Note: the PDK is modified. The flow below ran on ASAP7 with modified .lib files, in which the cells' delays, pin capacitances and power were randomly rescaled. The results are therefore not those of the original ASAP7. The other PDK files (.lef, .gds, wire RC) are unchanged.

===== config.mk =====
export PLATFORM = asap7
export DESIGN_NAME = legv8_periph_bus
export DESIGN_NICKNAME = d
export VERILOG_FILES = /design/src/rtl/legv8_bus_pkg.sv /design/src/rtl/bus_wait_timer.sv /design/src/rtl/legv8_periph_bus.sv
export SDC_FILE = /design/constraint.sdc
export NUM_CORES = 1
export LEC_CHECK = 0
export BC_NLDM_LIB_FILES = /design/modified/asap7sc7p5t_AO_RVT_FF_nldm_211120.lib /design/modified/asap7sc7p5t_INVBUF_RVT_FF_nldm_220122.lib /design/modified/asap7sc7p5t_OA_RVT_FF_nldm_211120.lib /design/modified/asap7sc7p5t_SIMPLE_RVT_FF_nldm_211120.lib /design/modified/asap7sc7p5t_SEQ_RVT_FF_nldm_220123.lib
export CORE_ASPECT_RATIO = 0.6
export CORE_MARGIN = 2
export CORE_UTILIZATION = 50
export CORNER = BC
export CTS_CLUSTER_DIAMETER = 8
export DETAILED_ROUTE_END_ITERATION = 12
export DONT_BUFFER_PORTS = 1
export GPL_TIMING_DRIVEN = 0
export PLACE_DENSITY = 0.66
export SKIP_CTS_REPAIR_TIMING = 1
export SYNTH_ARGS = -nofsm -noshare
export SYNTH_HDL_FRONTEND = slang
export SYNTH_SLANG_ARGS = --single-unit

===== constraint.sdc =====
# times in ps, capacitances in fF
create_clock -name clock -period 534 [get_ports clock]
set_clock_uncertainty 15 [all_clocks]
set_input_delay 26.7 -clock clock [delete_from_list [all_inputs] [get_ports clock]]
set_output_delay 26.7 -clock clock [all_outputs]
set_load 0.5 [all_outputs]

===== src/rtl/legv8_bus_pkg.sv =====
// legv8_bus_pkg
//   Shared definitions for the LEGv8 peripheral bus controller:
//   - bus_state_t : controller FSM states (IDLE / ACCESS / DONE)
//   - ERR_*       : error codes recorded for a completed access
//   - sel_width() : width of the channel index field for N peripherals
package legv8_bus_pkg;

  typedef enum logic [1:0] {
    ST_IDLE   = 2'd0,
    ST_ACCESS = 2'd1,
    ST_DONE   = 2'd2
  } bus_state_t;

  localparam logic [1:0] ERR_NONE    = 2'd0;
  localparam logic [1:0] ERR_DECODE  = 2'd1;
  localparam logic [1:0] ERR_TIMEOUT = 2'd2;

  // A single peripheral still needs a 1-bit index field.
  function automatic int sel_width(input int n_periph);
    if (n_periph <= 1) return 1;
    return $clog2(n_periph);
  endfunction

endpackage


===== src/rtl/bus_wait_timer.sv =====
// bus_wait_timer
//   Counts ACCESS cycles spent waiting for a peripheral ready.
//   Ports:
//     clock   : rising-edge clock
//     reset   : synchronous, active-high
//     clear   : synchronous clear of the count (held while not accessing)
//     enable  : count one waited cycle
//     expired : high in the cycle whose increment makes the count reach
//               TIMEOUT, so the FSM can leave ACCESS on that same edge
module bus_wait_timer
  import legv8_bus_pkg::*;
#(
  parameter int TIMEOUT = 15
) (
  input  logic clock,
  input  logic reset,
  input  logic clear,
  input  logic enable,
  output logic expired
);

  localparam int              CNT_W = $clog2(TIMEOUT + 1);
  localparam logic [CNT_W-1:0] LAST = CNT_W'(TIMEOUT - 1);

  logic [CNT_W-1:0] count;

  always_ff @(posedge clock) begin
    if (reset || clear) begin
      count <= '0;
    end else if (enable) begin
      count <= count + 1'b1;
    end
  end

  assign expired = enable && (count == LAST);

endmodule


===== src/rtl/legv8_periph_bus.sv =====
// legv8_periph_bus
//   Address-decoded bus controller between the LEGv8 datapath memory port
//   and N memory-mapped peripherals. One access at a time; the CPU is
//   stalled until the access completes (ready), times out, or fails decode.
//   Ports:
//     clock, reset          : rising-edge clock, synchronous active-high reset
//     cpu_req/cpu_write     : access request (held until cpu_stall low), 1=store
//     cpu_addr/cpu_wdata    : access address / store data
//     cpu_rdata             : registered load data
//     cpu_stall             : combinational CPU freeze
//     cpu_err               : registered error flag, valid in DONE
//     p_sel/p_write         : registered one-hot select and write strobe
//     p_addr/p_wdata        : latched address / store data
//     p_rdata/p_ready       : packed per-channel read data and ready
module legv8_periph_bus
  import legv8_bus_pkg::*;
#(
  parameter int DATA_W   = 64,
  parameter int ADDR_W   = 64,
  parameter int N_PERIPH = 4,
  parameter int PSEL_LSB = 12,
  parameter int TIMEOUT  = 15
) (
  input  logic                         clock,
  input  logic                         reset,
  input  logic                         cpu_req,
  input  logic                         cpu_write,
  input  logic [ADDR_W-1:0]            cpu_addr,
  input  logic [DATA_W-1:0]            cpu_wdata,
  output logic [DATA_W-1:0]            cpu_rdata,
  output logic                         cpu_stall,
  output logic                         cpu_err,
  output logic [N_PERIPH-1:0]          p_sel,
  output logic                         p_write,
  output logic [ADDR_W-1:0]            p_addr,
  output logic [DATA_W-1:0]            p_wdata,
  input  logic [N_PERIPH*DATA_W-1:0]   p_rdata,
  input  logic [N_PERIPH-1:0]          p_ready
);

  localparam int               SEL_W   = sel_width(N_PERIPH);
  localparam int               SEL_W1  = SEL_W + 1;
  localparam logic [SEL_W:0]   N_LIMIT = SEL_W1'(N_PERIPH);

  bus_state_t          state;
  bus_state_t          state_nxt;

  logic [SEL_W-1:0]    req_idx;
  logic                req_valid;
  logic [N_PERIPH-1:0] req_onehot;

  logic [SEL_W-1:0]    acc_idx;
  logic                sel_ready;
  logic [DATA_W-1:0]   sel_rdata;

  logic                timer_clear;
  logic                timer_enable;
  logic                timer_expired;

  logic [1:0]          err_code;

  // Request decode: channel index field and its one-hot select.
  always_comb begin
    req_idx    = cpu_addr[PSEL_LSB +: SEL_W];
    req_valid  = ({1'b0, req_idx} < N_LIMIT);
    req_onehot = '0;
    for (int k = 0; k < N_PERIPH; k++) begin
      req_onehot[k] = (req_idx == SEL_W'(k));
    end
  end

  // Ready / read-data mux on the latched channel; other channels' ready
  // lines never reach the FSM.
  always_comb begin
    sel_ready = 1'b0;
    sel_rdata = '0;
    for (int k = 0; k < N_PERIPH; k++) begin
      if (acc_idx == SEL_W'(k)) begin
        sel_ready = p_ready[k];
        sel_rdata = p_rdata[k*DATA_W +: DATA_W];
      end
    end
  end

  bus_wait_timer #(
    .TIMEOUT (TIMEOUT)
  ) u_wait_timer (
    .clock   (clock),
    .reset   (reset),
    .clear   (timer_clear),
    .enable  (timer_enable),
    .expired (timer_expired)
  );

  // FSM state register.
  always_ff @(posedge clock) begin
    if (reset) begin
      state <= ST_IDLE;
    end else begin
      state <= state_nxt;
    end
  end

  // FSM next state. Ready is tested before expiry so a ready arriving in
  // the final wait cycle still completes successfully.
  always_comb begin
    state_nxt = state;
    unique case (state)
      ST_IDLE: begin
        if (cpu_req) begin
          state_nxt = req_valid ? ST_ACCESS : ST_DONE;
        end
      end
      ST_ACCESS: begin
        if (sel_ready || timer_expired) begin
          state_nxt = ST_DONE;
        end
      end
      ST_DONE: begin
        state_nxt = ST_IDLE;
      end
      default: begin
        state_nxt = ST_IDLE;
      end
    endcase
  end

  // FSM outputs. The counter only runs while waiting in ACCESS and is held
  // clear everywhere else, so every access starts from zero.
  always_comb begin
    cpu_stall    = cpu_req && (state != ST_DONE);
    timer_clear  = (state != ST_ACCESS);
    timer_enable = (state == ST_ACCESS) && !sel_ready;
  end

  // Registered bus-side and CPU-side outputs.
  always_ff @(posedge clock) begin
    if (reset) begin
      p_sel     <= '0;
      p_write   <= 1'b0;
      p_addr    <= '0;
      p_wdata   <= '0;
      cpu_rdata <= '0;
      acc_idx   <= '0;
      err_code  <= ERR_NONE;
    end else begin
      unique case (state)
        ST_IDLE: begin
          if (cpu_req) begin
            if (req_valid) begin
              p_sel   <= req_onehot;
              p_write <= cpu_write;
              p_addr  <= cpu_addr;
              p_wdata <= cpu_wdata;
              acc_idx <= req_idx;
            end else begin
              err_code <= ERR_DECODE;
            end
          end
        end
        ST_ACCESS: begin
          if (sel_ready) begin
            p_sel    <= '0;
            p_write  <= 1'b0;
            err_code <= ERR_NONE;
            if (!p_write) begin
              cpu_rdata <= sel_rdata;
            end
          end else if (timer_expired) begin
            p_sel    <= '0;
            p_write  <= 1'b0;
            err_code <= ERR_TIMEOUT;
            if (!p_write) begin
              cpu_rdata <= '0;
            end
          end
        end
        ST_DONE: begin
          err_code <= ERR_NONE;
        end
        default: begin
          err_code <= ERR_NONE;
        end
      endcase
    end
  end

  assign cpu_err = (err_code != ERR_NONE);

endmodule


===== asap7_excerpts/config.mk =====
# From asap7/config.mk (excerpt)
# A value set with ?= is a default, which the design's own settings replace.
export DONT_USE_CELLS          = *x1p*_ASAP7* *xp*_ASAP7*
export DONT_USE_CELLS          += SDF* ICG*
export MIN_ROUTING_LAYER       ?= M2
export MIN_CLK_ROUTING_LAYER   ?= M4
export MAX_ROUTING_LAYER       ?= M7

===== asap7_excerpts/tech.lef =====
# From asap7/lef/asap7_tech_1x_201209.lef (excerpt)
LAYER M2
  TYPE ROUTING ;
  DIRECTION HORIZONTAL ;
  WIDTH 0.018 ;
  PITCH 0.045 0.036 ;
END M2
LAYER M3
  TYPE ROUTING ;
  DIRECTION VERTICAL ;
  PITCH 0.036 ;
  WIDTH 0.018 ;
END M3
LAYER M4
  TYPE ROUTING ;
  DIRECTION HORIZONTAL ;
  PITCH 0.048 ;
  WIDTH 0.024 ;
END M4
LAYER M5
  TYPE ROUTING ;
  DIRECTION VERTICAL ;
  PITCH 0.048 ;
  WIDTH 0.024 ;
END M5
LAYER M6
  TYPE ROUTING ;
  DIRECTION HORIZONTAL ;
  PITCH 0.064 ;
  WIDTH 0.032 ;
END M6
LAYER M7
  TYPE ROUTING ;
  DIRECTION VERTICAL ;
  PITCH 0.064 ;
  WIDTH 0.032 ;
  TYPE ROUTING ;
  DIRECTION VERTICAL ;
END M7
# From asap7/lef/asap7sc7p5t_28_R_1x_220121a.lef (excerpt)
SITE asap7sc7p5t
  CLASS CORE ;
  SIZE 0.054 BY 0.270 ;
END asap7sc7p5t

===== asap7_excerpts/setRC.tcl =====
# From asap7/setRC.tcl (excerpt)
# Resistance in kohm and capacitance in fF, per um of wire. Final timing uses extracted values instead.
set_layer_rc -layer M2 -resistance 4.62311E-02 -capacitance 1.84542E-01
set_layer_rc -layer M3 -resistance 3.63251E-02 -capacitance 1.53955E-01
set_layer_rc -layer M4 -resistance 2.03083E-02 -capacitance 1.89434E-01
set_layer_rc -layer M5 -resistance 1.93005E-02 -capacitance 1.71593E-01
set_layer_rc -layer M6 -resistance 1.18619E-02 -capacitance 1.76146E-01
set_layer_rc -layer M7 -resistance 1.25311E-02 -capacitance 1.47030E-01
set_wire_rc -signal -resistance 3.23151E-02 -capacitance 1.73323E-01
set_wire_rc -clock -resistance 5.13971E-02 -capacitance 1.44549E-01

===== asap7_excerpts/modified/cells.lib =====
/* modified .lib (not the original values) */
/* An excerpt, not the whole library; the values are the modified ones that the flow read. It holds,
   for a selection of cell families, the type with the most instances after synthesis of the first
   run. It also covers part of the worst setup path after synthesis of the first run. Some of that
   path's arcs have their delay table, with only the index points near the path's slews and loads.
   Further tables are examples, with their first few index points only. Units and nominal
   conditions, the same in each file, are given once. Other cells, attributes and tables are
   omitted. */
/* /design/modified/asap7sc7p5t_AO_RVT_FF_nldm_211120.lib (modified) */
library (asap7sc7p5t_AO_RVT_FF_nldm_211120) {
  delay_model : table_lookup;
  capacitive_load_unit (1,ff);
  leakage_power_unit : "1pW";
  time_unit : "1ps";
  voltage_unit : "1V";
  input_threshold_pct_fall : 50;
  input_threshold_pct_rise : 50;
  nom_voltage : 0.77;
  output_threshold_pct_fall : 50;
  output_threshold_pct_rise : 50;
  slew_lower_threshold_pct_fall : 10;
  slew_lower_threshold_pct_rise : 10;
  slew_upper_threshold_pct_fall : 90;
  slew_upper_threshold_pct_rise : 90;
  lu_table_template (delay_template_7x7_x1) {
    variable_1 : input_net_transition;
    variable_2 : total_output_net_capacitance;
  }
  cell (AOI21x1_ASAP7_75t_R) {
    area : 0.11664;
    leakage_power () {
      value : 29.0853;
    }
    pin (Y) {
      direction : output;
      function : "(!A1 * !B) + (!A2 * !B)";
      timing () {
        related_pin : "A2";
        timing_sense : negative_unate;
        timing_type : combinational;
        cell_rise (delay_template_7x7_x1) {
          index_1 ("5, 10");
          index_2 ("0.36, 0.72");
          values ( \
            "5.82476, 6.66684", \
            "6.83368, 7.7224" \
          );
        }
      }
    }
    pin (A1) {
      direction : input;
      capacitance : 1.12821;
    }
    pin (A2) {
      direction : input;
      capacitance : 0.991691;
    }
    pin (B) {
      direction : input;
      capacitance : 1.12987;
    }
  }
}
/* /design/modified/asap7sc7p5t_INVBUF_RVT_FF_nldm_220122.lib (modified) */
library (asap7sc7p5t_INVBUF_RVT_FF_nldm_211120) {
  lu_table_template (delay_template_7x7_x1) {
    variable_1 : input_net_transition;
    variable_2 : total_output_net_capacitance;
  }
  power_lut_template (power_template_7x7_x1) {
    variable_1 : input_transition_time;
    variable_2 : total_output_net_capacitance;
  }
  cell (BUFx12f_ASAP7_75t_R) {
    area : 0.26244;
    pin (Y) {
      direction : output;
      function : "A";
      timing () {
        related_pin : "A";
        timing_sense : positive_unate;
        timing_type : combinational;
        cell_fall (delay_template_7x7_x1) {
          index_1 ("10, 20, 40");
          index_2 ("5.76, 11.52");
          values ( \
            "13.0235, 14.6668", \
            "15.8528, 17.5088", \
            "19.9508, 21.6917" \
          );
        }
      }
    }
    pin (A) {
      direction : input;
      capacitance : 2.44564;
    }
  }
  cell (BUFx2_ASAP7_75t_R) {
    area : 0.0729;
    leakage_power () {
      value : 64.3642;
    }
    pin (Y) {
      direction : output;
      function : "A";
    }
    pin (A) {
      direction : input;
      capacitance : 0.542419;
    }
  }
  cell (INVx1_ASAP7_75t_R) {
    area : 0.04374;
    leakage_power () {
      value : 14.3511;
    }
    pin (Y) {
      direction : output;
      function : "!A";
      timing () {
        related_pin : "A";
        timing_sense : negative_unate;
        timing_type : combinational;
        cell_fall (delay_template_7x7_x1) {
          index_1 ("20, 40");
          index_2 ("0.72, 1.44, 2.88");
          values ( \
            "9.45058, 12.9035, 18.2358", \
            "11.8758, 16.5312, 23.7418" \
          );
        }
      }
      internal_power () {
        related_pin : "A";
        rise_power (power_template_7x7_x1) {
          index_1 ("5, 10");
          index_2 ("0.72, 1.44, 2.88");
          values ( \
            "0.252905, 0.260468, 0.266675", \
            "0.243504, 0.248056, 0.252663" \
          );
        }
      }
    }
    pin (A) {
      direction : input;
      capacitance : 0.793111;
    }
  }
}
/* /design/modified/asap7sc7p5t_OA_RVT_FF_nldm_211120.lib (modified) */
library (asap7sc7p5t_OA_RVT_FF_nldm_211120) {
  lu_table_template (delay_template_7x7_x1) {
    variable_1 : input_net_transition;
    variable_2 : total_output_net_capacitance;
  }
  power_lut_template (power_template_7x7_x1) {
    variable_1 : input_transition_time;
    variable_2 : total_output_net_capacitance;
  }
  cell (OA211x2_ASAP7_75t_R) {
    area : 0.11664;
    leakage_power () {
      value : 43.948;
    }
    pin (Y) {
      direction : output;
      function : "(A1 * B * C) + (A2 * B * C)";
      timing () {
        related_pin : "A1";
        timing_sense : positive_unate;
        timing_type : combinational;
        cell_rise (delay_template_7x7_x1) {
          index_1 ("5, 10, 20");
          index_2 ("1.44, 2.88");
          values ( \
            "14.5193, 16.6826", \
            "15.584, 17.6756", \
            "17.6341, 19.7765" \
          );
        }
      }
      internal_power () {
        related_pin : "C";
        when : "(!A1 * A2 * B)";
        rise_power (power_template_7x7_x1) {
          index_1 ("5, 10");
          index_2 ("1.44, 2.88");
          values ( \
            "0.312014, 0.32017", \
            "0.30912, 0.317001" \
          );
        }
      }
    }
    pin (A1) {
      direction : input;
      capacitance : 0.546578;
    }
    pin (A2) {
      direction : input;
      capacitance : 0.576123;
    }
    pin (B) {
      direction : input;
      capacitance : 0.441387;
    }
    pin (C) {
      direction : input;
      capacitance : 0.451734;
    }
  }
}
/* /design/modified/asap7sc7p5t_SIMPLE_RVT_FF_nldm_211120.lib (modified) */
library (asap7sc7p5t_SIMPLE_RVT_FF_nldm_250407) {
  lu_table_template (delay_template_7x7) {
    variable_1 : input_net_transition;
    variable_2 : total_output_net_capacitance;
  }
  cell (AND2x2_ASAP7_75t_R) {
    area : 0.08748;
    cell_leakage_power : 50.2642;
    leakage_power () {
      value : 50.2642;
    }
    pin (Y) {
      direction : output;
      function : "(A * B)";
      timing () {
        related_pin : "A";
        timing_sense : positive_unate;
        timing_type : combinational;
        cell_rise (delay_template_7x7) {
          index_1 ("5, 10, 20");
          index_2 ("1.44, 2.88");
          values ( \
            "17.0054, 19.9172", \
            "18.1404, 21.0495", \
            "20.1661, 23.0906" \
          );
        }
      }
    }
    pin (A) {
      direction : input;
      capacitance : 0.559872;
    }
    pin (B) {
      direction : input;
      capacitance : 0.571241;
    }
  }
  cell (NAND2x1_ASAP7_75t_R) {
    area : 0.08748;
    cell_leakage_power : 34.3207;
    leakage_power () {
      value : 34.3207;
    }
    pin (Y) {
      direction : output;
      function : "(!A) + (!B)";
      timing () {
        related_pin : "A";
        timing_sense : negative_unate;
        timing_type : combinational;
        cell_rise (delay_template_7x7) {
          index_1 ("20, 40");
          index_2 ("0.72, 1.44, 2.88, 5.76");
          values ( \
            "11.8025, 14.1033, 18.0134, 25.3938", \
            "15.8328, 18.7897, 23.8845, 32.1504" \
          );
        }
      }
    }
    pin (A) {
      direction : input;
      capacitance : 0.820025;
    }
    pin (B) {
      direction : input;
      capacitance : 0.821218;
    }
  }
  cell (NOR2x1_ASAP7_75t_R) {
    area : 0.08748;
    cell_leakage_power : 27.065;
    leakage_power () {
      value : 27.065;
    }
    pin (Y) {
      direction : output;
      function : "(!A * !B)";
    }
    pin (A) {
      direction : input;
      capacitance : 1.26375;
    }
    pin (B) {
      direction : input;
      capacitance : 1.28086;
    }
  }
  cell (NOR2x2_ASAP7_75t_R) {
    area : 0.1458;
    pin (Y) {
      direction : output;
      function : "(!A * !B)";
      timing () {
        related_pin : "B";
        timing_sense : negative_unate;
        timing_type : combinational;
        cell_fall (delay_template_7x7) {
          index_1 ("20, 40");
          index_2 ("11.52, 23.04, 46.08");
          values ( \
            "16.1021, 25.7037, 44.7727", \
            "20.3938, 30.2574, 49.367" \
          );
        }
      }
    }
    pin (A) {
      direction : input;
      capacitance : 2.44564;
    }
    pin (B) {
      direction : input;
      capacitance : 2.58283;
    }
  }
  cell (OR2x2_ASAP7_75t_R) {
    area : 0.08748;
    cell_leakage_power : 38.4476;
    leakage_power () {
      value : 38.4476;
    }
    pin (Y) {
      direction : output;
      function : "(A) + (B)";
      timing () {
        related_pin : "B";
        timing_sense : positive_unate;
        timing_type : combinational;
        cell_rise (delay_template_7x7) {
          index_1 ("20, 40, 80");
          index_2 ("1.44, 2.88");
          values ( \
            "15.1464, 17.1379", \
            "18.4307, 20.4759", \
            "22.7547, 24.8967" \
          );
        }
      }
    }
    pin (A) {
      direction : input;
      capacitance : 0.665978;
    }
    pin (B) {
      direction : input;
      capacitance : 0.663569;
    }
  }
  cell (XNOR2x2_ASAP7_75t_R) {
    area : 0.16038;
    cell_leakage_power : 57.1151;
    leakage_power () {
      value : 57.1151;
    }
    pin (Y) {
      direction : output;
      function : "(A * B) + (!A * !B)";
      timing () {
        related_pin : "A";
        timing_sense : non_unate;
        timing_type : combinational;
        cell_rise (delay_template_7x7) {
          index_1 ("5, 10, 20");
          index_2 ("1.44, 2.88");
          values ( \
            "26.7485, 29.6735", \
            "28.239, 31.1709", \
            "30.8476, 33.7758" \
          );
        }
      }
    }
    pin (A) {
      direction : input;
      capacitance : 0.81168;
    }
    pin (B) {
      direction : input;
      capacitance : 0.760755;
    }
  }
}
/* /design/modified/asap7sc7p5t_SEQ_RVT_FF_nldm_220123.lib (modified) */
library (asap7sc7p5t_SEQ_RVT_FF_nldm_220123) {
  lu_table_template (delay_template_7x7) {
    variable_1 : input_net_transition;
    variable_2 : total_output_net_capacitance;
  }
  power_lut_template (passive_power_template_7x1) {
    variable_1 : input_transition_time;
  }
  cell (DFFHQNx1_ASAP7_75t_R) {
    area : 0.2916;
    leakage_power () {
      value : 117.544;
    }
    pin (QN) {
      direction : output;
      function : "IQN";
      timing () {
        related_pin : "CLK";
        timing_sense : non_unate;
        timing_type : rising_edge;
        cell_rise (delay_template_7x7) {
          index_1 ("5, 10, 20");
          index_2 ("2.88, 5.76");
          values ( \
            "44.2342, 53.7155", \
            "45.8351, 55.3377", \
            "48.5375, 58.0204" \
          );
        }
      }
    }
    pin (CLK) {
      direction : input;
      capacitance : 0.52723;
      internal_power () {
        when : "(!D * !QN)";
        fall_power (passive_power_template_7x1) {
          index_1 ("5, 10, 20");
          values ( \
            "1.10951, 1.10055, 1.09258" \
          );
        }
      }
    }
    pin (D) {
      direction : input;
      capacitance : 0.627563;
    }
    ff (IQN,IQNN) {
      clocked_on : "CLK";
      next_state : "!D";
    }
  }
}

# results with the modified .lib
== After elaboration in Yosys (flattened, before gate mapping) ==
Index checks and enable logic that the tools add are counted.

* Register bits after elaboration: 207
* Latch bits: 0
* Bits in writable memories: 0
* Bits in read-only memories: 0
* Input port bits: 392
* Output and inout port bits: 199
* Logic and storage cells: 69
* Memories: 0

* Add/subtract/negate cells: 1
* $mul: 0
* Div/mod/pow operators: 0
* $lt $le $gt $ge: 0
* Eq/ne operators: 15
* Shift operators: 0
* Mux-type cells: 26
* Bitwise operators: 1
* Reduce and logical (&&, ||, !) cells: 17

{| class="wikitable"
|+ Operators by type and width
! kind !! count
|-
| two-way mux 64 bit || 8
|-
| two-way mux 4 bit || 3
|-
| != test 2 bit (second input constant) || 5
|-
| == test 2 bit (second input constant) || 4
|-
| two-way mux 2 bit || 4
|-
| case mux 2 bit (2 select lines) || 2
|-
| case mux 4 bit (2 select lines) || 1
|-
| two-way mux 1 bit || 7
|-
| == test 2 x 1 -> 1 bit (second input constant) || 3
|-
| logical NOT 2 bit || 3
|-
| AND reduction 2 bit || 3
|-
| nonzero test 2 bit || 3
|-
| adder 4 x 1 -> 4 bit (second input constant) || 1
|-
| == test 4 bit (second input constant) || 1
|-
| AND reduction 4 bit || 1
|-
| logical AND 1 bit || 3
|-
| != test 3 bit (second input constant) || 1
|-
| AND reduction 3 bit || 1
|-
| logical OR 1 bit || 2
|-
| != test 2 x 1 -> 1 bit (second input constant) || 1
|-
| case mux 1 bit (2 select lines) || 1
|-
| logical NOT 1 bit || 1
|-
| NOT 1 bit || 1
|}

== Depth between registers and ports, before layout ==
Gate-level depths: netlist of the first run.

* Word-level depth: 11
* Depth in mapped cells: 9
* Gate-level depth less buffers: 5

== By module ==
A second synthesis of the first run with hierarchy kept.

* Cell total of the unflattened synthesis: 1409
* Area, all modules: 160.642 sq um

{| class="wikitable"
|+ Modules (own cells, without submodules)
! module !! times used !! cells an instance !! area each (sq um) !! sequential area each (sq um)
|-
| legv8_periph_bus || 1 || 1386 || 157.697 || 58.320
|-
| bus_wait_timer || 1 || 23 || 2.945 || 1.166
|}

== Worst setup path before layout of the first run ==
No wires, ideal clock.

* Path type: register -> register
* From: register state[0]
* To: register cpu_rdata[61]
* Library setup time: 15.9 ps
* Data arrival time: 174.0 ps
* Data required time: 503.1 ps
* Path slack: 329.2 ps
* Cell stages (with the launch flop): 8
* Path buffers: 2
* Clock period less this slack: 204.8 ps
* Path through: DFFHQNx1 -> INVx1 -> NAND2x1 -> OR2x2 -> BUFx2 -> NOR2x2 -> BUFx12f -> AOI21x1

* Word-level cells in the longest chain between the ends: 5
* Elaborated cells on any way between the ends: 6
* Classes of those cells: 2 x eq/ne; 4 x reduce/logical

{| class="wikitable"
|+ Ends and longest elaborated chain
! what !! line !! RTL
|-
| start, declared || legv8_periph_bus.sv:45 || <nowiki>bus_state_t state;</nowiki>
|-
| start signal, assigned || legv8_periph_bus.sv:100 || <nowiki>state <= state_nxt;</nowiki>
|-
| == test 2 x 1 -> 1 bit (*) || legv8_periph_bus.sv:133, legv8_periph_bus.sv:147 ||
|-
| logical AND 1 bit || legv8_periph_bus.sv:133 || <nowiki>timer_enable = (state == ST_ACCESS) && !sel_ready;</nowiki>
|-
| logical AND 1 bit || bus_wait_timer.sv:35 || <nowiki>assign expired = enable && (count == LAST);</nowiki>
|-
| != test 2 bit (no line) / nonzero test 2 bit (equally long branches) || n/a ||
|-
| AND reduction 4 bit (no line) (*) || n/a ||
|-
| end signal, assigned || legv8_periph_bus.sv:167 || <nowiki>cpu_rdata <= sel_rdata;</nowiki>
|-
| end, declared || legv8_periph_bus.sv:30 || <nowiki>output logic [DATA_W-1:0] cpu_rdata,</nowiki>
|}

Every way passes the cells marked *; elsewhere a longest branch is shown, timed or not.
A chain may end at the register's enable or synchronous reset.

== Final worst setup path of the first run ==
* From: register state[0]
* To: register cpu_rdata[53]

The elaborated chain is that of the path after synthesis.

== Cells and area after synthesis of the first run, for the excerpt's cell types ==
{| class="wikitable"
|+ Cells by type
! library cell !! count !! area (sq um)
|-
| INVx1 || 335 || 14.653
|-
| OA211x2 || 261 || 30.443
|-
| DFFHQNx1 || 204 || 59.486
|-
| NAND2x1 || 134 || 11.722
|-
| OR2x2 || 128 || 11.197
|-
| BUFx2 || 105 || 7.654
|-
| AOI21x1 || 64 || 7.465
|-
| AND2x2 || 7 || 0.612
|-
| BUFx12f || 6 || 1.575
|-
| XNOR2x2 || 3 || 0.481
|-
| NOR2x1 || 3 || 0.262
|-
| NOR2x2 || 1 || 0.146
|-
| types not in the excerpt (13) || 166 || 19.333
|-
| all cells || 1417 || 165.031
|}

== Cell delays on the worst setup path before layout of the first run ==
No wires, ideal clock.

* Path type: register -> register
* Clock arrival at the launching flip-flop: 0.0 ps

{| class="wikitable"
|+ Arcs
! library cell !! arc !! transitions !! input transition (ps) !! output load (fF) !! cell delay (ps)
|-
| DFFHQNx1 || CLK to QN || rise to rise || 0.0 || 4.53 || 48.0
|-
| INVx1 || A to Y || rise to fall || 36.5 || 2.07 || 18.9
|-
| NAND2x1 || A to Y || fall to rise || 23.3 || 2.85 || 18.9
|-
| OR2x2 || B to Y || rise to rise || 24.0 || 1.08 || 15.3
|-
| BUFx2 || A to Y || rise to rise || 6.2 || 7.79 || 21.0
|-
| NOR2x2 || B to Y || rise to fall || 24.4 || 19.16 || 23.4
|-
| BUFx12f || A to Y || fall to fall || 37.0 || 11.15 || 21.0
|-
| AOI21x1 || A2 to Y || fall to rise || 9.6 || 0.63 || 7.4
|}

* Data arrival time: 174.0 ps
* Data required time: 503.1 ps
* Path slack: 329.2 ps

# results with the modified .lib
==> results of run 1 <==
-- power by group --
part | leakage (nW) | internal (mW) | total (mW) | switching, mW
logic | 45.4 | 0.380 | 0.644 | 0.263
registers | 25.7 | 1.05 | 1.08 | 0.0346
clock network | 3.06 | 0.265 | 0.487 | 0.222
-- layout make-up --
type | count | area (sq um)
fill | 1643 | 126
multi-input combinational | 755 | 80.0
sequential | 204 | 59.5
timing repair buffer | 311 | 22.7
inverter | 335 | 14.7
buffer | 123 | 10.9
clock buffer | 15 | 3.92
tap | 102 | 2.97
clock inverter | 6 | 1.01
-- cells by family after synthesis --
| group | count (synthesis) |
|---|---|
| simple gates | 349 |
| buf+inv | 458 |
| xor+xnor | 3 |
| compound gates | 403 |
| flops | 204 |
-- sequential cells by signal, indices dropped and copies added (netlist names) --
name,cells
cpu_rdata,64
p_wdata,64
p_sel,4
u_wait_timer.count,4
p_addr,64
state,2
p_write,1
err_code,1
-- per-stage QoR --
stage	area, sq um	utilization (%)	setup WS (ps)
global route	196	60.8	289
detailed placement	168	52.2	303
global placement	168	52.2	303
finish	196	60.8	296
CTS	173	53.7	304
floorplan	165	-	329
-- cell usage in the layout (no fill, tap or decap) --
cell,netlist,layout
CKINVDCx11,0,1
OAI21x1,2,2
BUFx6f,11,11
NOR2x1,3,3
BUFx3,1,1
OR3x1,67,67
XNOR2x2,3,3
OA21x2,4,4
AND2x2,7,7
AO21x1,3,3
AOI21x1,64,64
OA211x2,261,261
BUFx2,105,417
AO32x1,5,5
BUFx8,0,3
NOR3x1,1,1
INVx3,0,1
NOR2x2,1,1
OA22x2,64,64
OR2x2,128,128
DFFHQNx1,204,204
INVx2,0,2
BUFx12f,6,6
BUFx16f,0,10
NAND2x1,134,134
AND4x1,1,1
INVx1,335,335
AND3x1,5,5
CKINVDCx6p67,0,1
OR4x1,1,1
INVx4,0,1
NAND3x1,1,1
BUFx4f,0,1
-- how the worst max path moves through the flow --
stage,endpoint,startpoint,slack (ps),depth (start not counted)
3_3_place_gp,cpu_rdata[17],state[0],303,7
2_1_floorplan,cpu_rdata[61],state[0],329,7
3_5_place_dp,cpu_rdata[36],state[0],303,7
4_1_cts,p_addr[13],p_addr[13],304,4
5_1_grt,cpu_rdata[53],state[0],289,8
6_report,cpu_rdata[53],state[0],296,8
-- per-layer routing --
metal / GRT usage [%] / vias to the layer above / routed length, um
M7: 0 / - / 0
M6: 0 / 0 / 0
M5: 11.1 / 2 / 854
M4: 8.76 / 520 / 923
M3: 19.3 / 1426 / 2280
M2: 23.7 / 7282 / 1800
M1: - / 5265 / -
==> impl_metrics.tcl, run 1 <==
set metrics [dict create \
    synth.most_common_cell "INVx1" \
    synth_comb_area_leader "compound AO/OA/AOI/OAI gates" \
    grtUsageTotal_pct 12.5 \
    grt_max_degree 27 \
    design.die.area_sq_um 496 \
    first_iter_violations 440 \
    htreeDepth 1 \
    crit_required_ps 567 \
    worstRegToRegCells 8 \
    tns_ps 0 \
    yosys-top-cells-area "DFFHQNx1, OA211x2, INVx1, NAND2x1, OR2x2" \
    syn-num-nets 1809 \
    portBuffers 0 \
    p_per_area_mw_per_mm2 11300 \
    r2r_setup_slack_ps 296 \
    ant_nets 0 \
    cts_inserted_buffers 13 \
    postSynthCellCount 1417 \
    ys.flop_type "DFFHQNx1" \
    regToRegEndpoint "cpu_rdata[53]" \
    fin_cells 1851 \
    syn-cell-area_sq_um 165 \
    fp.dieH_um 18.1 \
    critical_path.endpoint_type "register" \
    num-nets-final 2135 \
    max_stage_delay_ps 53 \
    status "complete, but fails checks" \
    max_cap_viol_count 0 \
    rr_startpoint "state[0]" \
    critPathKind "reg2reg" \
    cp_slowest_cell "DFFHQNx1" \
    setup.worst_path.start_class "register" \
    synthAdderAreaFrac_pct 0 \
    yosysTopAreaCell "DFFHQNx1" \
    wl_per_cell_um 3.16 \
    n_antenna_cell 0 \
    avgSynthCellArea_sq_um 0.116 \
    dp_cells 1519 \
    synth.distinct_cells 25 \
    first_pass_iters 4 \
    rsz0062_at_grt "false" \
    fin_crit_sh_pct 44.5 \
    finalHoldViolCount 96 \
    yosysTopAreaCellShare_pct 36.0 \
    synth_compound_area_share_pct 29.5 \
    worstHoldEndpoint "p_addr[47]" \
    relSlewSlack_pct 77.7 \
    power.total_mw 2.21 \
    crit_buf_inv 4 \
    die_w_um 27.5 \
    min_period_ps 238 \
    dp_hpwl_mm 4.59 \
    drc_errors 0 \
    slew_violations 0 \
    grt_pass1_wl_mm 7.54 \
    place.gp.congestion 0.606 \
    path_delay_family "buffers and inverters" \
    start_util_pct 51.3 \
    drt-total-wl_mm 5.86 \
    ir_drop_v 0.00403 \
    hold_path_class "in2reg" \
    cp.arrival_ps 271 \
    root_buffer "BUFx8" \
    synth_xor_xnor_area_share_pct 0.292 \
    overflow 0 \
    grt_pass1_vias 11700 \
    synth-seq-cells 204 \
    critPathMostFrequentCell "BUFx2" \
    cts_tree "done" \
    synthArstFlopShare_pct 0 \
    io_pins 591 \
    yosys-top-cells-count "INVx1, OA211x2, DFFHQNx1" \
    ys_warn_count 1 \
    avgViaCountPerCell 7.83 \
    cts_max_path_buffers 3 \
    cts.sinks 204 \
    vias 14500 \
    max_freq_mhz 4210 \
    yosys.area_share.simple_pct 18.6 \
    ys_seq_area_share_pct 36.0 \
    final_layout_size_suffix_gt1_share_pct 52.8 \
    violations "negative hold slack" \
    path_cells "INVx1 > NAND2x1 > OR2x2 > BUFx2 > NOR2x2 > BUFx12f > AOI21x1 > BUFx2" \
    coreArea_sq_um 322 \
    fp-row-count 51 \
    min-delay-start "cpu_addr[47]" \
    area_delta_synth_final_pct 18.5 \
    hold_slack_ps -28.7 \
    min_path_cells 2 \
    setup_violations 0 \
    worst_slew_pin_slew_ps 71.5 \
    p_leak_nw 74.2 \
    critical_path.max_fanout 10 \
    clkTransAtPathRegs_ps 14 \
    insertion_delay_ps 56 \
]
Note: power is estimated with default switching activity, not from simulation.
==> inputs of run 2 (changes only) <==
clock period = 220 ps   (was 534 ps; I/O delays follow)
# results with the modified .lib
==> run 2 against run 1 <==
Against the previous run: the flow still finishes with violations (negative hold slack); hold slack lost 16 ps; cell count increased by 0.27%; wire length is 0.91% lower; sequential power rose by 140%; critical path depth unchanged; via count down 0.61%; register-to-register slack worse by 290 ps; clock-buffer cell count stayed put; critical path type unchanged.
==> impl_metrics.tcl, run 2 (synthesized netlist as in run 1, its figures left out) <==
set metrics [dict create \
    wl_m4_um 875 \
    critical_path.max_fanout 10 \
    wl_per_cell_um 3.13 \
    path_delay_family "buffers and inverters" \
    final_common_cell "BUFx2" \
    cts_inserted_buffers 13 \
    multi_input_area_sq_um 80.1 \
    wl_m3_mm 2.30 \
    start_util_pct 51.3 \
    grtUsageTotal_pct 12.5 \
    fin_crit_sh_pct 96.4 \
    first_iter_violations 418 \
    insertion_delay_ps 56 \
    n_fill_cell 1661 \
    io_pins 591 \
    vias 14400 \
    cp.arrival_ps 243 \
    fp.dieH_um 18.1 \
    setup_violations 0 \
    htreeDepth 1 \
    path_cells "INVx1 > OA211x2 > BUFx6f > OR3x1 > BUFx6f > BUFx6f > OR3x1 > AOI21x1" \
    cts_tree "done" \
    setup.worst_path.start_class "register" \
    design.die.area_sq_um 496 \
    max_freq_mhz 4710 \
    num-nets-final 2140 \
    m2_length_mm 1.81 \
    place_ws_ps -10.5 \
    relSlewSlack_pct 77.8 \
    final_cell_mix "BUFx2, INVx1, OA211x2, DFFHQNx1, NAND2x1" \
    power.total_mw 5.35 \
    hold_path_class "in2reg" \
    fin_area_sq_um 196 \
    p_per_area_mw_per_mm2 27300 \
    clkTransAtPathRegs_ps 17 \
    drt-total-wl_mm 5.80 \
    cts_max_path_buffers 3 \
    final_layout_size_suffix_gt1_share_pct 53.0 \
    place_area_sq_um 168 \
    final-seq-area_sq_um 59.5 \
    grt_max_degree 27 \
    min_period_ps 212 \
    crit_required_ps 251 \
    ir_drop_v 0.00906 \
    top_regs "cpu_rdata: 64 flops, p_addr: 64 flops, p_wdata: 64 flops" \
    max_stage_delay_ps 43 \
    rsz0062_at_grt "false" \
    cp_slowest_cell "DFFHQNx1" \
    fin_util_pct 60.9 \
    ant_nets 0 \
    n_antenna_cell 0 \
    dp_hpwl_mm 4.59 \
    p_leak_nw 73.9 \
    finalHoldViolCount 200 \
    drc_errors 0 \
    overflow 0 \
    hold_slack_ps -44.4 \
    grt_pass1_wl_mm 7.54 \
    avgViaCountPerCell 7.76 \
    grt_pass1_vias 11700 \
    slew_violations 0 \
    cts.sinks 204 \
    coreArea_sq_um 322 \
    max_cap_viol_count 0 \
    crit_buf_inv 4 \
    critPathKind "reg2reg" \
    status "complete, but fails checks" \
    place.gp.congestion 0.606 \
    fin_ws_ps 7.87 \
    critPathMostFrequentCell "BUFx6f" \
    violations "negative hold slack" \
    critical_path.endpoint_type "register" \
    first_pass_iters 4 \
    portBuffers 0 \
    fp-row-count 51 \
    die_w_um 27.5 \
    area_delta_synth_final_pct 18.8 \
    worst_slew_pin_slew_ps 70.9 \
    root_buffer "BUFx8" \
]
[run 2: changes by cell type in the layout (fill, tap and decap cells not counted), sizes merged]
cell and change:
BUF +4, NOR2 +1
[run 2: final cells by class]
| class | count | share of cell area, % |
|---|---|---|
| timing repair buffer | 316 | 11.8 |
| multi-input combinational | 756 | 40.8 |
| clock buffer | 15 | 2.00 |
| inverter | 335 | 7.48 |
| tap | 102 | 1.52 |
| clock inverter | 6 | 0.513 |
| sequential | 204 | 30.3 |
| buffer | 122 | 5.53 |
[run 2: layer usage]
layer	global-route usage, %	vias to the layer above	part of all wire, %
M6	0	0	0
M7	0	-	0
M4	8.76	513	15
M1	-	5276	-
M3	19.3	1385	40
M5	11.1	2	14
M2	23.7	7230	31
[run 2: worst reg2reg max path, stage delays in order, from the launching register on]
cell and delay [ps]:
DFFHQNx1 43, INVx1 18, OA211x2 25, BUFx6f 13
OR3x1 20, BUFx6f 16, BUFx6f 21, OR3x1 24
AOI21x1 8
[run 2: worst paths after layout]
check / cells past startpoint / from / to / slack [ps]
worst max-delay path: 8 / p_addr[12] / cpu_rdata[49] / 8
worst min-delay path: 4 / p_rdata[38] / cpu_rdata[38] / -44
worst max register to register: 8 / p_addr[12] / cpu_rdata[49] / 8
worst min register to register: 2 / cpu_rdata[51] / cpu_rdata[51] / 27
[run 2: report_power, final]
group | leakage (nW) | internal [mW] | switching [mW] | total, mW
Sequential | 25.7 | 2.54 | 0.0835 | 2.63
Combinational | 45.1 | 0.909 | 0.639 | 1.55
Clock | 3.06 | 0.643 | 0.538 | 1.18
Total | 73.9 | 4.09 | 1.26 | 5.35
[run 2: per-stage QoR]
stage,TNS [ps],std cells,hold WS [ps]
after detailed placement,-519,1519,14.5
after CTS,-346,1540,-49.0
after global placement,-546,1519,14.4
after floorplan,0,1417,13.7
after global routing,0,1856,-46.4
final,0,1856,-44.4
==> inputs of run 3 (changes only) <==
ABC_AREA = 1   (was unset)
# results with the modified .lib
==> run 3 against run 2 <==
Against the previous run: critical endpoint is now cpu_rdata[42]; largest cell class unchanged; synthesized area up 11%; cell count up 13%; hold slack worse by 2.2 ps; total power down 2.8%; setup slack worse by 2.1 ps; combinational power down 3%; the run still ends with negative hold slack unresolved; die area up 9.2%; cell area up 11%; largest power group unchanged.
==> impl_metrics.tcl, run 3 <==
set metrics [dict create \
    fp.dieH_um 18.9 \
    fin_util_pct 60.7 \
    p_per_area_mw_per_mm2 23800 \
    path_delay_family "buffers and inverters" \
    num-nets-final 2371 \
    min_period_ps 214 \
    path_cells "BUFx6f > INVx4 > NAND2x2 > NOR2x1 > NOR2x1 > NAND2x1 > OAI21x1 > BUFx4f > BUFx3 > OAI21x1 > AOI21x1" \
    setup.worst_path.start_class "register" \
    overflow 0 \
    ir_drop_v 0.00934 \
    grt_pass1_vias 12700 \
    cts_max_path_buffers 3 \
    n_fill_cell 1853 \
    root_buffer "BUFx8" \
    io_pins 591 \
    max_freq_mhz 4670 \
    crit_required_ps 250 \
    status "complete, but fails checks" \
    vias 15600 \
    max_cap_viol_count 0 \
    fin_crit_sh_pct 97.4 \
    area_delta_synth_final_pct 18.9 \
    coreArea_sq_um 360 \
    slew_violations 0 \
    dp_cells 1719 \
    synthArstFlopShare_pct 0 \
    place.gp.congestion 0.598 \
    yosysTopAreaCellShare_pct 32.4 \
    htreeDepth 1 \
    cts.sinks 204 \
    yosys-top-cells-area "DFFHQNx1, OA21x2, OAI21x1, INVx1, NAND3x1" \
    synth.most_common_cell "INVx1" \
    power.total_mw 5.20 \
    place_ws_ps 1.52 \
    cp_slowest_cell "DFFHQNx1" \
    grt_max_degree 28 \
    syn-num-nets 2003 \
    drt-total-wl_mm 6.22 \
    cp.arrival_ps 244 \
    ant_nets 0 \
    critPathKind "reg2reg" \
    start_util_pct 51.1 \
    synth-seq-cells 204 \
    synth.distinct_cells 20 \
    n_antenna_cell 0 \
    cts_inserted_buffers 13 \
    p_leak_nw 76.8 \
    cts_tree "done" \
    ys.flop_type "DFFHQNx1" \
    hold_path_class "in2reg" \
    tns_ps 0 \
    grtUsageTotal_pct 12.5 \
    ys_seq_area_share_pct 32.4 \
    violations "negative hold slack" \
    drc_errors 0 \
    finalHoldViolCount 199 \
    top_regs "cpu_rdata: 64 flops, p_addr: 64 flops, p_wdata: 64 flops" \
    place_area_sq_um 187 \
    fin_cells 2093 \
    postSynthCellCount 1611 \
    relSlewSlack_pct 75.0 \
    worst_slew_pin_slew_ps 79.9 \
    ys_warn_count 1 \
    fin_ws_ps 5.72 \
    final_common_cell "BUFx2" \
    fin_area_sq_um 218 \
    fp-row-count 54 \
    syn-cell-area_sq_um 184 \
    die_w_um 28.8 \
    critical_path.max_fanout 10 \
    avgViaCountPerCell 7.44 \
    grt_pass1_wl_mm 8.25 \
    hold_slack_ps -46.6 \
    rsz0062_at_grt "true" \
    yosys-top-cells-count "INVx1, OA21x2, OAI21x1" \
    final_layout_size_suffix_gt1_share_pct 38.9 \
    wl_per_cell_um 2.97 \
    design.die.area_sq_um 542 \
    dp_hpwl_mm 5.00 \
    yosysTopAreaCell "DFFHQNx1" \
    avgSynthCellArea_sq_um 0.114 \
    first_iter_violations 197 \
    max_stage_delay_ps 40 \
    final_cell_mix "BUFx2, INVx1, OA21x2, OAI21x1, DFFHQNx1" \
    setup_violations 0 \
    critical_path.endpoint_type "register" \
    insertion_delay_ps 58 \
    portBuffers 0 \
    clkTransAtPathRegs_ps 15 \
    first_pass_iters 4 \
    crit_buf_inv 4 \
]
[run 3: changes by cell type after synthesis, moves of 14 or more]
cell,before,now
NAND2x1,134,119
NAND3x1,1,75
OAI21x1,2,229
OA21x2,4,271
INVx1,335,397
OAI22x1,0,14
NOR2x1,3,94
OR3x1,67,0
OA22x2,64,0
OA211x2,261,0
OR2x2,128,0
[run 3: worst paths after layout]
check                                   start            end  slack (ps)  depth (start not counted)
worst max-delay path               p_addr[13]  cpu_rdata[42]           6                         11
worst min-delay path              cpu_addr[7]      p_addr[7]         -47                          3
worst max register to register     p_addr[13]  cpu_rdata[42]           6                         11
worst min register to register  cpu_rdata[39]  cpu_rdata[39]          31                          3
[run 3: cell type report]
cell class                      count  area (sq um)  share of cell area, %
Inverter                          399          17.5                   8.02
Buffer                            120          9.87                   4.52
Clock inverter                      5          1.27                  0.581
Tap cell                          108          3.15                   1.44
Clock buffer                       16          4.36                   2.00
Timing Repair Buffer              353          25.8                   11.8
Sequential cell                   204          59.5                   27.2
Multi-Input combinational cell    888          97.0                   44.4
[run 3: worst reg2reg max path, stage by stage (launching register included)]
cell and delay [ps]:
DFFHQNx1 40, BUFx6f 16, INVx4 17, NAND2x2 17, NOR2x1 9, NOR2x1 6
NAND2x1 9, OAI21x1 8, BUFx4f 19, BUFx3 27, OAI21x1 12, AOI21x1 8
[run 3: cell families after synthesis]
| family | share of synthesized area, % |
|---|---|
| AO/OA/AOI/OAI | 35.4 |
| buffers and inverters | 14.9 |
| AND/OR/NAND/NOR | 17.3 |
| flip-flops | 32.4 |
[run 3: power by group]
| part | leakage, nW | internal [mW] | switching [mW] |
|---|---|---|---|
| combinational | 47.5 | 0.718 | 0.782 |
| sequential | 25.8 | 2.38 | 0.0377 |
| clock | 3.44 | 0.724 | 0.560 |
[run 3: layer usage]
metal  routed length [um]  global-route usage, %
M3                   2570                   19.9
M6                      0                      0
M4                    819                   7.79
M7                      0                      0
M5                    900                   12.4
M2                   1930                   23.1
